==> src/rtl/tdc_thermo_encoder.sv <==
// tdc_thermo_encoder
//   Samples the TDC carry-chain tap bus every clock, removes single-tap bubbles,
//   detects a new hit on the rising edge of tap 0 and converts the thermometer
//   code into a binary fine time. The fine time is paired with a free-running
//   coarse counter and held in a single-entry valid/ready output register.
//
// Ports
//   clk        sampling clock
//   rst        synchronous active-high reset
//   taps       delay-line CO bus (asynchronous to clk), tap 0 = first stage
//   enable     coarse counter runs and hits are accepted while high
//   ts_valid   output register holds an unread timestamp
//   ts_ready   consumer takes the timestamp when ts_valid & ts_ready
//   ts_fine    number of '1' taps in the corrected code (larger = earlier hit)
//   ts_coarse  coarse count at the edge that first sampled the hit
//   ts_sat     every tap was '1' in the hit sample
//   lost_cnt   hits dropped under back-pressure, saturating at 255
module tdc_thermo_encoder #(
    parameter int NTAPS    = 200,
    parameter int FINE_W   = 8,
    parameter int COARSE_W = 24
) (
    input  logic                clk,
    input  logic                rst,
    input  logic [NTAPS-1:0]    taps,
    input  logic                enable,
    output logic                ts_valid,
    input  logic                ts_ready,
    output logic [FINE_W-1:0]   ts_fine,
    output logic [COARSE_W-1:0] ts_coarse,
    output logic                ts_sat,
    output logic [7:0]          lost_cnt
);

    logic [COARSE_W-1:0] coarse;
    logic [NTAPS-1:0]    s1, s2, c, c3;
    logic [COARSE_W-1:0] k1, k2, k3, k4;
    logic [1:0]          vld_pipe;
    logic                prev_c0, hit3, hit4, sat4;
    logic [FINE_W-1:0]   fine4, pop;

    // 3-tap majority vote removes isolated bubbles; the end taps have only
    // one neighbour and pass straight through.
    always_comb begin
        c = s2;
        for (int i = 1; i < NTAPS - 1; i++)
            c[i] = (s2[i-1] & s2[i]) | (s2[i] & s2[i+1]) | (s2[i-1] & s2[i+1]);
    end

    always_comb begin
        pop = '0;
        for (int i = 0; i < NTAPS; i++)
            pop = pop + FINE_W'(c3[i]);
    end

    always_ff @(posedge clk) begin
        if (rst) begin
            coarse   <= '0;
            s1       <= '0;
            s2       <= '0;
            k1       <= '0;
            k2       <= '0;
            vld_pipe <= '0;
            c3       <= '0;
            hit3     <= 1'b0;
            prev_c0  <= 1'b1;
            k3       <= '0;
            fine4    <= '0;
            sat4     <= 1'b0;
            hit4     <= 1'b0;
            k4       <= '0;
        end else begin
            if (enable)
                coarse <= coarse + 1'b1;

            s1       <= taps;
            k1       <= coarse;
            s2       <= s1;
            k2       <= k1;
            vld_pipe <= {vld_pipe[0], 1'b1};

            // Edge detection only looks at s2 once it holds a real sample:
            // the zeros left in s1/s2 by reset would otherwise look like a
            // falling edge and a line held high through reset would be
            // reported as a hit.
            c3 <= c;
            k3 <= k2;
            if (vld_pipe[1]) begin
                hit3    <= enable & c[0] & ~prev_c0;
                prev_c0 <= c[0];
            end else begin
                hit3    <= 1'b0;
            end

            fine4 <= pop;
            sat4  <= &c3;
            hit4  <= hit3;
            k4    <= k3;
        end
    end

    // Single-entry output register. A held entry is never overwritten: a hit
    // arriving while the consumer stalls is dropped and counted instead.
    always_ff @(posedge clk) begin
        if (rst) begin
            ts_valid  <= 1'b0;
            ts_fine   <= '0;
            ts_coarse <= '0;
            ts_sat    <= 1'b0;
            lost_cnt  <= '0;
        end else if (ts_valid && !ts_ready) begin
            if (hit4 && lost_cnt != 8'hFF)
                lost_cnt <= lost_cnt + 8'd1;
        end else if (hit4) begin
            ts_valid  <= 1'b1;
            ts_fine   <= fine4;
            ts_coarse <= k4;
            ts_sat    <= sat4;
        end else if (ts_ready) begin
            ts_valid <= 1'b0;
        end
    end

endmodule

==> config.mk <==
export PLATFORM = ihp-sg13g2
export DESIGN_NAME = tdc_thermo_encoder
export DESIGN_NICKNAME = d
export VERILOG_FILES = /design/src/rtl/tdc_thermo_encoder.sv
export SDC_FILE = /design/constraint.sdc
export NUM_CORES = 1
export LEC_CHECK = 0
export ABC_AREA = 1
export CAP_MARGIN = 20
export CORE_AREA = 18 18 420 423
export CTS_CLUSTER_SIZE = 6
export DETAILED_ROUTE_END_ITERATION = 7
export DIE_AREA = 0 0 438 441
export DONT_BUFFER_PORTS = 1
export PLACE_DENSITY = 0.62
export SYNTH_ARGS = -nofsm -noshare
export SYNTH_HDL_FRONTEND = slang
export SYNTH_SLANG_ARGS = --single-unit
==> constraint.sdc <==
create_clock -name clk -period 7.3 [get_ports clk]
set_input_delay 0 -clock clk [delete_from_list [all_inputs] [get_ports clk]]
set_output_delay 0 -clock clk [all_outputs]
set_load 0.01 [all_outputs]
==> After elaboration in Yosys (flattened, before gate mapping) <==
Index checks and enable logic that the tools add are counted.
{ "op_classes": {"n_addsub": 201, "eq_ne": 1, "muxes": 3, "n_bitwise": 798, "reduce_logical": 9} }
{ "ops": {"columns": ["cell", "count"], "rows": [
  ["adder 8 x 1 -> 8 bit", 192],
  ["bitwise AND 1 bit", 399],
  ["OR 1 bit", 396],
  ["AND reduction 200 bit", 1],
  ["adder 24 x 1 -> 24 bit, second input constant", 1],
  ["adder 7 x 1 -> 8 bit", 1],
  ["adder 8 x 1 -> 8 bit, second input constant", 1],
  ["inequality test 8 bit, second input constant", 1],
  ["adder 6 x 1 -> 7 bit", 1],
  ["adder 5 x 1 -> 6 bit", 1],
  ["AND reduction 2 bit", 3],
  ["adder 4 x 1 -> 5 bit", 1],
  ["adder 3 x 1 -> 4 bit", 1],
  ["adder 2 x 1 -> 3 bit", 1],
  ["two-way mux 1 bit", 3],
  ["inverter 1 bit", 3],
  ["adder 1 x 1 -> 2 bit", 1],
  ["logical AND 1 bit", 2],
  ["nonzero test 2 bit", 1],
  ["OR reduction 2 bit", 1],
  ["logical NOT 1 bit", 1]
]} }
{ "word_totals": {"ff_bits": 776, "inputBits": 204, "output_inout_bits": 42, "wordCells": 1032} }

==> Longest topological paths before layout <==
Gate-level depths: netlist (run 1).
{ "logic_depth": {"word_depth": 199, "ltp_mapped": 56, "mapped_depth_nobuf": 54} }

==> Worst setup path before layout (run 1) <==
No wires, ideal clock.
{ "synth_timing": {"kind": "reg-to-reg", "from": "register c3[29]", "to": "register fine4[6]", "setup_time_ns": 0.118, "arrival_ns": 3.383, "required_ns": 7.182, "slack_ns": 3.799, "path_stages_with_launch": 48, "path_buffers": 5, "synth_period_minus_slack_ns": 3.501, "cell_sequence": "dfrbpq_1 xnor2_1 xnor2_1 xnor2_1 nand2_1 nand2_1 nand2b_2 nand2_1 nand2_1 nand2_1 nand2_1 nand2_2 xnor2_1 nand3_1 nand3_1 buf_4 nand3_1 nand3_1 [... 12 more ...] and2_1 buf_8 nand2b_2 nand3_1 inv_2 nor2_2 inv_2 nand3_1 nand2_2 nand2_2 nand2_2 nand2_2 nand2_2 nand2_2 nand2_2 nand2_2 nand2_2 nor2_2"} }
{ "synth_between": {"elab_chain_len": 171} }
{ "synth_rtl": {"columns": ["element", "line_no", "text"], "rows": [
  ["from (decl)", "36", "logic [NTAPS-1:0] s1, s2, c, c3;"],
  ["from (signal assigned)", "64", "c3 <= '0;"],
  ["from (signal assigned)", "86", "c3 <= c;"],
  ["adder 8 x 1 -> 8 bit (171 in a row)", "53", "pop = pop + FINE_W'(c3[i]);"],
  ["to (signal assigned)", "95", "fine4 <= pop;"],
  ["to (decl)", "40", "logic [FINE_W-1:0] fine4, pop;"]
]} }
Every way passes these cells.
A chain may end at the register's enable or synchronous reset.

==> Worst setup path after layout (run 1) <==
{ "layout_timing": {"from": "register c3[5]", "to": "register fine4[6]"} }
{ "layout_between": {"elab_chain_len": 195} }
{ "layout_rtl": {"columns": ["element", "line_no"], "rows": [
  ["adder 5 x 1 -> 6 bit", "53"],
  ["adder 6 x 1 -> 7 bit", "53"],
  ["adder 7 x 1 -> 8 bit", "53"],
  ["adder 8 x 1 -> 8 bit (192 in a row)", "53"]
]} }
Every way passes these cells.

==> flow_summary.toml, run 1 <==
[worst_setup_path]
slowest_delay_ns = 0.23
cp_data_required_time_ns = 7.57
cp.arrival_ns = 4.29
crit_top_cell = "nand3_1"
crit_type = "flip-flop to flip-flop"
cp-end-kind = "flip-flop"
worst_setup_path_start_kind = "flip-flop"
ff2ff_path_depth = 41
slowest_stage = "nand3_1"
critPathMaxFanout = 4
r2r_setup_slack_ns = 3.28

[sta]
drv_fanout = 1
worst_slew_pin_slew_ns = 0.4907
post-route-period-util_pct = 55.10
relSlewSlack_pct = 80.43
setup_tns_ns = 0
rsz0062_at_grt = "false"
fmax_mhz = 248.6
setup_violations = 0
hold_viol = 58
whs_ns = -0.1935
skew_ns = 0.04239
drv_slew = 0
min_period_ns = 4.022

[floorplanning]
tap_cells = 0
rows = 106
die-height_um = 441
die_w_um = 438
core-area_um2 = 161000
ios = 246
start_util_pct = 39.82
die_area_um2 = 193200

[routing]
wire_per_inst_um = 23.55
first_iter_violations = 981
ant_nets = 0
vias_per_cell = 4.951
totalWireLength_mm = 120.1
drc = 0
num_vias = 25243
dr.pass1.iters = 5

[finish]
drive_gt1_share_pct = 7.003
final_util_pct = 52.11
area_growth_pct = 30.88
num-nets-final = 5301

[global_route]
antenna_found_initial = 4
grt_max_degree = 169
grt_first_pass_wirelength_mm = 176.7
grt_pass1_vias = 25312
track_usage_pct = 7.853
grt_overflow = 0

[placed_design]
gp_congestion = 0.4950
portBuffers = 0
dpl.hpwl_mm = 83.39

[power_and_ir_drop]
switching_share_pct = 15.91
seqPwrFrac_pct = 50.9
clkPwrFrac_pct = 43.5
power_switching_mw = 1.856
leakage_nw = 5428
ir_worst_vdd_mv = 3.007
p_int_mw = 9.801
cellPowerDensity_nw_per_um2 = 139.0
comb_power_share_pct = 5.6

[yosys]
ys_warn_count = 1
ys_seq_area_share_pct = 59.31
synth_common_cells = "776 x dfrbpq_1, 540 x nor2b_1, 509 x inv_1"
synth_cell_types = 27
synth.most_common_cell = "dfrbpq_1"
netlist_area_um2 = 64100
syn_inst = 3777
yosys_most_used_dff = "dfrbpq_1"
synthTopCellsByArea = "dfrbpq_1 59%, nor2b_1 7.6%, a21oi_1 5.0%"
ys_ff_latch = 776
postSynthAreaPerCell_um2 = 16.97
yosysTopAreaCell = "dfrbpq_1"
synth.top_cell.area_share_pct = 59.31

[clocking]
ctsHoldBuffers = 350
htree_levels = 5
cts_tree = "built"
clock_latency_ns = 0.42
post_cts_resized = 0
root_buffer = "buf_16"
postCtsSetupBuffers = 0
clock_sinks = 776
cts.reportedPaths.clkPinSlew_ns = 0.02
numCtsBuffers = 179
cts_buffer_depth = 4

[worst_hold_path]
hp-class = "primary input to flip-flop"
hold_depth = 1

[run_status]
status = "complete, but fails checks"
violations = "hold timing, fanout limit"

[run]
cap_violations = 0
-- final cells by class --
cell class / instances / area, um2
Fill cell: 8640 / 77090
Sequential cell: 776 / 38020
Multi-Input combinational cell: 2381 / 22440
Clock buffer: 181 / 8210
Timing Repair Buffer: 464 / 6724
Tie cell: 776 / 5632
Inverter: 519 / 2843
Clock inverter: 1 / 10.89
Antenna cell: 1 / 5.443
-- cell usage in the layout (no fill, tap or decap) --
cell type,instances
or2_1,8
xor2_1,53
nor2_1,169
nand2b_1,60
nor4_1,16
nand2_2,113
buf_16,181
nor2b_1,540
nand4_1,37
tiehi,776
xnor2_1,193
o21ai_1,151
a21oi_1,353
nor3_1,36
a21oi_2,20
nor2_2,11
buf_1,94
antennanp,1
and2_1,10
inv_4,1
inv_1,509
dfrbpq_1,776
nand3_1,183
nand3b_1,1
inv_2,10
dlygate4sd3_1,370
nand2b_2,21
nand2_1,406
-- state kept, by name (all words and copies together), names as in the netlist, 24 cells and up --
register and count:
c3 200, s1 200, s2 200, coarse 24, k1 24, k2 24
k3 24, k4 24, ts_coarse 24
-- layer usage --
layer | part of all wire [%] | track usage, % | vias up | wire, um
Metal1 | - | - | 14340 | -
Metal2 | 57 | 19.80 | 10651 | 68210
Metal3 | 42 | 12.24 | 252 | 50030
Metal4 | 1.5 | 0.02773 | 0 | 1838
Metal5 | 0 | 0 | - | 0
-- through the flow --
| step | std cells | total power, mW | worst slack [ns] | cell area [um2] | hold WS [ns] |
|---|---|---|---|---|---|
| after global routing | 5098 | 11.99 | 2.733 | 83880 | 0.002079 |
| final | 5099 | 11.66 | 3.278 | 83890 | -0.1935 |
| after detailed placement | 4484 | 6.469 | 3.268 | 69170 | 0.09129 |
| after floorplan | 4552 | 6.416 | 3.799 | 69720 | 0.08880 |
| after CTS | 5016 | 11.71 | 3.217 | 83100 | 0.001904 |
| after global placement | 4484 | 6.457 | 3.412 | 69170 | 0.09106 |
-- worst paths after layout --
path / from / to
min reg2reg: s1[78] / s2[78]
max: c3[5] / fine4[6]
max reg2reg: c3[5] / fine4[6]
min: rst / s2[152]
-- power by group through the flow --
stage / combinational [mW] / clock, mW / sequential [mW]
after floorplan: 0.455 / 0 / 5.96
after global placement: 0.480 / 0 / 5.98
after detailed placement: 0.491 / 0 / 5.98
after CTS: 0.633 / 5.13 / 5.94
after global routing: 0.734 / 5.31 / 5.95
final: 0.651 / 5.07 / 5.94
-- worst max-delay path: cells and delay by family, from the launching register on --
kind	cells	cell delay [ns]
AND/OR/NAND/NOR	37	3.28
AO/OA/AOI/OAI	2	0.22
flip-flops	1	0.17
XOR/XNOR	1	0.15
buffers and inverters	1	0.05
-- cell families (layout without fill, tap and decap cells) --
logic type / count (synthesis) / after routing / share of synthesized area [%]
XOR/XNOR: 246 / 246 / 5.571
AND/OR/NAND/NOR: 1611 / 1611 / 21.86
flip-flops: 776 / 776 / 59.31
buffers and inverters: 619 / 1165 / 5.662
AO/OA/AOI/OAI: 524 / 524 / 7.586
other: 1 / 777 / 0.01132
Note: power is estimated with default switching activity, not from simulation.
==> inputs of run 2 (changes only) <==
--- a/config.mk
+++ b/config.mk
@@ -12,7 +12,7 @@
 export DETAILED_ROUTE_END_ITERATION = 7
 export DIE_AREA = 0 0 438 441
 export DONT_BUFFER_PORTS = 1
-export PLACE_DENSITY = 0.62
+export PLACE_DENSITY = 0.64
 export SYNTH_ARGS = -nofsm -noshare
 export SYNTH_HDL_FRONTEND = slang
 export SYNTH_SLANG_ARGS = --single-unit
==> constraint.sdc (replaced) <==
create_clock -name clk -period 3.4 [get_ports clk]
set_input_delay 0 -clock clk [delete_from_list [all_inputs] [get_ports clk]]
set_output_delay 0 -clock clk [all_outputs]
set_load 0.01 [all_outputs]
==> run 2 against run 1 <==
The run ends with hold timing, fanout limit, setup timing unresolved. Sequential share of layout area fell by 2.9 points. Design area rose by 6.9%. Critical path depth rose by 9.
==> flow_summary.toml, run 2 (synthesized netlist as in run 1, its figures left out) <==
[worst_setup_path]
crit_type = "flip-flop to flip-flop"
slowest_delay_ns = 0.18
cp-startpoint = "c3[7]"
crit_top_cell = "nand2_2"
cp_data_required_time_ns = 3.69
critPathMaxFanout = 4
slowest_stage = "dfrbpq_1"
cp-end-kind = "flip-flop"
cp.arrival_ns = 4.25
worst_setup_path_start_kind = "flip-flop"
timing.rr.start = "c3[7]"

[sta]
fin_ws_ns = -0.5627
whs_ns = -0.1903
rsz0062_at_grt = "true"
relSlewSlack_pct = 67.30
setup_violations = 8
hold_viol = 26
post-route-period-util_pct = 116.6
worst_slew_pin_slew_ns = 0.8198
skew_ns = 0.04495
drv_slew = 0
min_period_ns = 3.963
fmax_mhz = 252.4
drv_fanout = 3

[finish]
drive_gt1_share_pct = 7.531
final_util_pct = 55.72
layout_commonest_cell = "tiehi"
reg_top3 = "c3 (200), s1 (200), s2 (200)"
num-nets-final = 5966
final_cell_mix = "776 x tiehi, 774 x dfrbpq_1, 662 x buf_1, 538 x nor2b_1, 504 x inv_1"
area_growth_pct = 39.93

[routing]
dr_wl_metal3_mm = 51.21
ant_nets = 0
totalWireLength_mm = 128.2
drc = 0
num_vias = 28072
wl_metal2_mm = 72.81
dr_wl_metal4_mm = 4.029
dr.pass1.iters = 5
first_iter_violations = 1436
wire_per_inst_um = 22.23
vias_per_cell = 4.869

[clocking]
cts_tree = "built"
cts_buffer_depth = 4
numCtsBuffers = 179
cts.reportedPaths.clkPinSlew_ns = 0.02
root_buffer = "buf_16"
htree_levels = 5
clock_sinks = 776
clock_latency_ns = 0.42

[global_route]
grt_max_degree = 252
track_usage_pct = 8.200
antenna_found_initial = 1
grt_pass1_vias = 27498
grt_overflow = 0
grt_first_pass_wirelength_mm = 187.2

[power_and_ir_drop]
cellPowerDensity_nw_per_um2 = 282.9
clkPwrFrac_pct = 43.1
ir_worst_vdd_mv = 10.28
comb_power_share_pct = 6.6
p_int_mw = 21.23
seqPwrFrac_pct = 50.2
power_switching_mw = 4.141
leakage_nw = 5135
p_total_mw = 25.37
switching_share_pct = 16.32

[floorplanning]
ios = 246
die_area_um2 = 193200
die-height_um = 441
start_util_pct = 39.82
rows = 106
tap_cells = 0
core-area_um2 = 161000
die_w_um = 438

[placed_design]
portBuffers = 0
dpl.hpwl_mm = 86.27
gp_congestion = 0.4972
dp_slack_ns = -0.5841

[run_status]
violations = "hold timing, fanout limit, setup timing"
status = "complete, but fails checks"

[worst_hold_path]
hp-start = "rst"
hp-class = "primary input to flip-flop"

[run]
cap_violations = 0
-- run 2: changes by cell type in the layout (fill, tap and decap cells not counted), moves of 3 or more --
| cell | change |
|---|---|
| nand2_1 | -25 |
| inv_1 | -5 |
| nor2_1 | -4 |
| buf_1 | +568 |
| a21oi_2 | +12 |
| buf_4 | +4 |
| and2_1 | -3 |
| nand2_2 | +25 |
| and2_2 | +3 |
| dlygate4sd3_1 | +74 |
| inv_2 | +5 |
| a21oi_1 | -12 |
| nor2_2 | +4 |
| buf_2 | +18 |
-- run 2: cell type report --
cell class,count,area (um2)
Tie cell,776,5632
Clock buffer,181,8210
Fill cell,8348,71290
Sequential cell,776,38020
Timing Repair Buffer,1129,12320
Multi-Input combinational cell,2381,22630
Inverter,519,2852
Clock inverter,1,10.89
Antenna cell,2,10.89
-- run 2: routing by layer --
layer | global-route usage (%) | share of wire, %
Metal2 | 21.09 | 57
Metal3 | 12.35 | 40
Metal4 | 0.1387 | 3.1
Metal5 | 0 | 0.081
-- run 2: power by group through the flow --
stage	registers [mW]	clock network (mW)	logic (mW)
after global routing	12.8	11.5	1.86
after global placement	12.8	0	1.14
after CTS	12.7	11.0	1.56
final	12.7	10.9	1.68
after detailed placement	12.8	0	1.18
after floorplan	12.8	0	0.979
-- run 2: what timing repair did --
action                                  4_1_cts  5_1_grt
endpoints found under the setup margin        8       10
hold buffers                                414       31
setup buffers                                51       26
endpoints found under the hold margin       382       59
resized for setup                            25       29
pin swaps                                    60       65
-- run 2: path summary, 6_finish.rpt --
kind | cells after the start | end | slack (ns)
hold reg to reg | 1 | s2[29] | 0.23
setup reg to reg | 50 | fine4[7] | -0.56
setup / recovery | 50 | fine4[7] | -0.56
hold / removal | 1 | s2[154] | -0.19
-- run 2: per-stage QoR --
step | setup TNS (ns) | cell area, um2 | std cells
6_report | -3.354 | 89690 | 5765
5_1_grt | -6.384 | 89680 | 5763
4_1_cts | -3.024 | 88470 | 5657
3_5_place_dp | -3.193 | 73050 | 5014
3_3_place_gp | -2.006 | 73050 | 5014
2_1_floorplan | -0.1516 | 69730 | 4552
-- run 2: critical path: cells and delay by family (launching register included) --
| family | cells | cell delay, ns |
|---|---|---|
| buf+inv | 10 | 0.76 |
| simple gates | 37 | 2.62 |
| compound gates | 2 | 0.11 |
| xor+xnor | 1 | 0.14 |
| flops | 1 | 0.18 |
==> inputs of run 3 (changes only) <==
--- a/config.mk
+++ b/config.mk
@@ -7,12 +7,14 @@
 export LEC_CHECK = 0
 export ABC_AREA = 1
 export CAP_MARGIN = 20
-export CORE_AREA = 18 18 420 423
+export CORE_AREA = 18 18 322 552
 export CTS_CLUSTER_SIZE = 6
 export DETAILED_ROUTE_END_ITERATION = 7
-export DIE_AREA = 0 0 438 441
+export DIE_AREA = 0 0 340 570
 export DONT_BUFFER_PORTS = 1
+export HOLD_SLACK_MARGIN = 0.12
 export PLACE_DENSITY = 0.64
+export SKIP_CTS_REPAIR_TIMING = 1
 export SYNTH_ARGS = -nofsm -noshare
 export SYNTH_HDL_FRONTEND = slang
 export SYNTH_SLANG_ARGS = --single-unit
==> run 3 against run 2 <==
The run ends with fanout limit, setup timing unresolved. Critical path depth is 13 lower. Flip-flop and latch count unchanged. Non-clock buffer count decreased by 162. First-iteration DRC count down 5.7%. Die area rose by 0.33%.
==> flow_summary.toml, run 3 (synthesized netlist as in run 1, its figures left out) <==
[worst_setup_path]
crit_type = "flip-flop to flip-flop"
crit_top_cell = "nand2_2"
cp.arrival_ns = 4.24
critPathMaxFanout = 3
slowest_stage = "xor2_1"
worst_setup_path_start_kind = "flip-flop"
cp_data_required_time_ns = 3.70
cp-end-kind = "flip-flop"
slowest_delay_ns = 0.20

[global_route]
track_usage_pct = 7.610
grt_overflow = 0
metal3_usage_pct = 10.25
grt_max_degree = 536
grt_util_metal2_pct = 21.09
antenna_found_initial = 7
use_metal4_pct = 0.2203
grt_busiest_layer = "Metal2"
grt_first_pass_wirelength_mm = 171.2
grt_pass1_vias = 24659

[routing]
wl_metal2_mm = 74.72
vias_per_cell = 4.906
first_iter_violations = 1354
wire_per_inst_um = 22.10
dr_wl_metal3_mm = 43.78
dr.pass1.iters = 5
totalWireLength_mm = 123.9
ant_nets = 0
num_vias = 27515
drc = 0
dr_wl_metal4_mm = 5.373

[sta]
fin_ws_ns = -0.5402
worst_slew_pin_slew_ns = 0.8147
min_period_ns = 3.940
fmax_mhz = 253.8
post-route-period-util_pct = 115.9
relSlewSlack_pct = 67.51
whs_ns = 0.2456
drv_fanout = 6
drv_slew = 0
setup_violations = 7
hold_viol = 0
skew_ns = 0.03444
rsz0062_at_grt = "true"

[clocking]
clock_latency_ns = 0.42
numCtsBuffers = 179
htree_levels = 5
clock_sinks = 776
cts_buffer_depth = 4
root_buffer = "buf_16"
cts_tree = "built"
cts.reportedPaths.clkPinSlew_ns = 0.02

[placed_design]
place_area_um2 = 72700
dp_cells = 4965
portBuffers = 0
gp_congestion = 0.5069
dpl.hpwl_mm = 89.41

[finish]
area_growth_pct = 37.88
final_cell_mix = "776 x tiehi, 774 x dfrbpq_1, 538 x nor2b_1, 531 x buf_1, 508 x inv_1"
final-seq-area_um2 = 38020
drive_gt1_share_pct = 7.802
finalInstanceArea_um2 = 88370
fill_cells = 8605
final_cells = 5608
multi_input_area_um2 = 22650
layout_commonest_cell = "tiehi"
final_util_pct = 54.66
reg_top3 = "c3 (200), s1 (200), s2 (200)"
num-nets-final = 5804

[floorplanning]
rows = 141
start_util_pct = 39.64
core-area_um2 = 161700
die_area_um2 = 193800
tap_cells = 0
ios = 246
die-height_um = 570
die_w_um = 340

[power_and_ir_drop]
ir_worst_vdd_mv = 5.866
leakage_nw = 5223
p_total_mw = 25.24
cellPowerDensity_nw_per_um2 = 285.6

[run_status]
violations = "fanout limit, setup timing"
status = "complete, but fails checks"

[run]
cap_violations = 0

[worst_hold_path]
hp-class = "flip-flop to flip-flop"
-- run 3: cell count changes in the layout (fill, tap and decap cells not counted), moves of 3 or more --
cell,delta
nand2b_2,+4
antennanp,+5
inv_1,+4
nand2_2,+3
buf_16,+3
inv_2,-4
nand2b_1,-4
nand2_1,-3
dlygate4sd3_1,-34
buf_1,-131
-- run 3: per-stage QoR --
| stage | TNS, ns | setup slack, ns |
|---|---|---|
| 3_3_place_gp | -2.128 | -0.4804 |
| 5_1_grt | -5.326 | -0.8916 |
| 3_5_place_dp | -3.408 | -0.6398 |
| 2_1_floorplan | -0.1516 | -0.08804 |
| 6_report | -2.615 | -0.5402 |
| 4_1_cts | -3.457 | -0.6448 |
-- run 3: power by group --
group          internal (mW)  switching, mW
clock network           7.73           3.17
logic                  0.777          0.810
registers               12.7         0.0888
total                   21.2           4.06
-- run 3: final timing paths --
kind | endpoint | startpoint | depth (start not counted) | slack, ns
hold reg to reg | s2[39] | s1[39] | 1 | 0.25
setup / recovery | fine4[6] | c3[121] | 37 | -0.54
setup reg to reg | fine4[6] | c3[121] | 37 | -0.54
hold / removal | s2[39] | s1[39] | 1 | 0.25
-- run 3: critical path: cells and delay by family (launching register included) --
kind                   cells  cell delay, ns
XOR/XNOR                  13            2.00
AND/OR/NAND/NOR           18            1.05
buffers and inverters      3            0.32
AO/OA/AOI/OAI              3            0.31
flip-flops                 1            0.19
-- run 3: layout make-up --
cell class / instances / share of cell area [%]
clock buffer: 181 / 9.290
antenna: 7 / 0.04312
clock inverter: 1 / 0.01232
sequential: 776 / 43.02
inverter: 519 / 3.219
multi-input combinational: 2381 / 25.64
timing repair buffer: 967 / 12.41
tie: 776 / 6.373
-- run 3: routing by layer --
| layer | share of wire (%) | vias up |
|---|---|---|
| Metal2 | 60 | 11598 |
| Metal3 | 35 | 543 |
| Metal4 | 4.3 | 4 |
| Metal1 | - | 15370 |
| Metal5 | 0.032 | - |
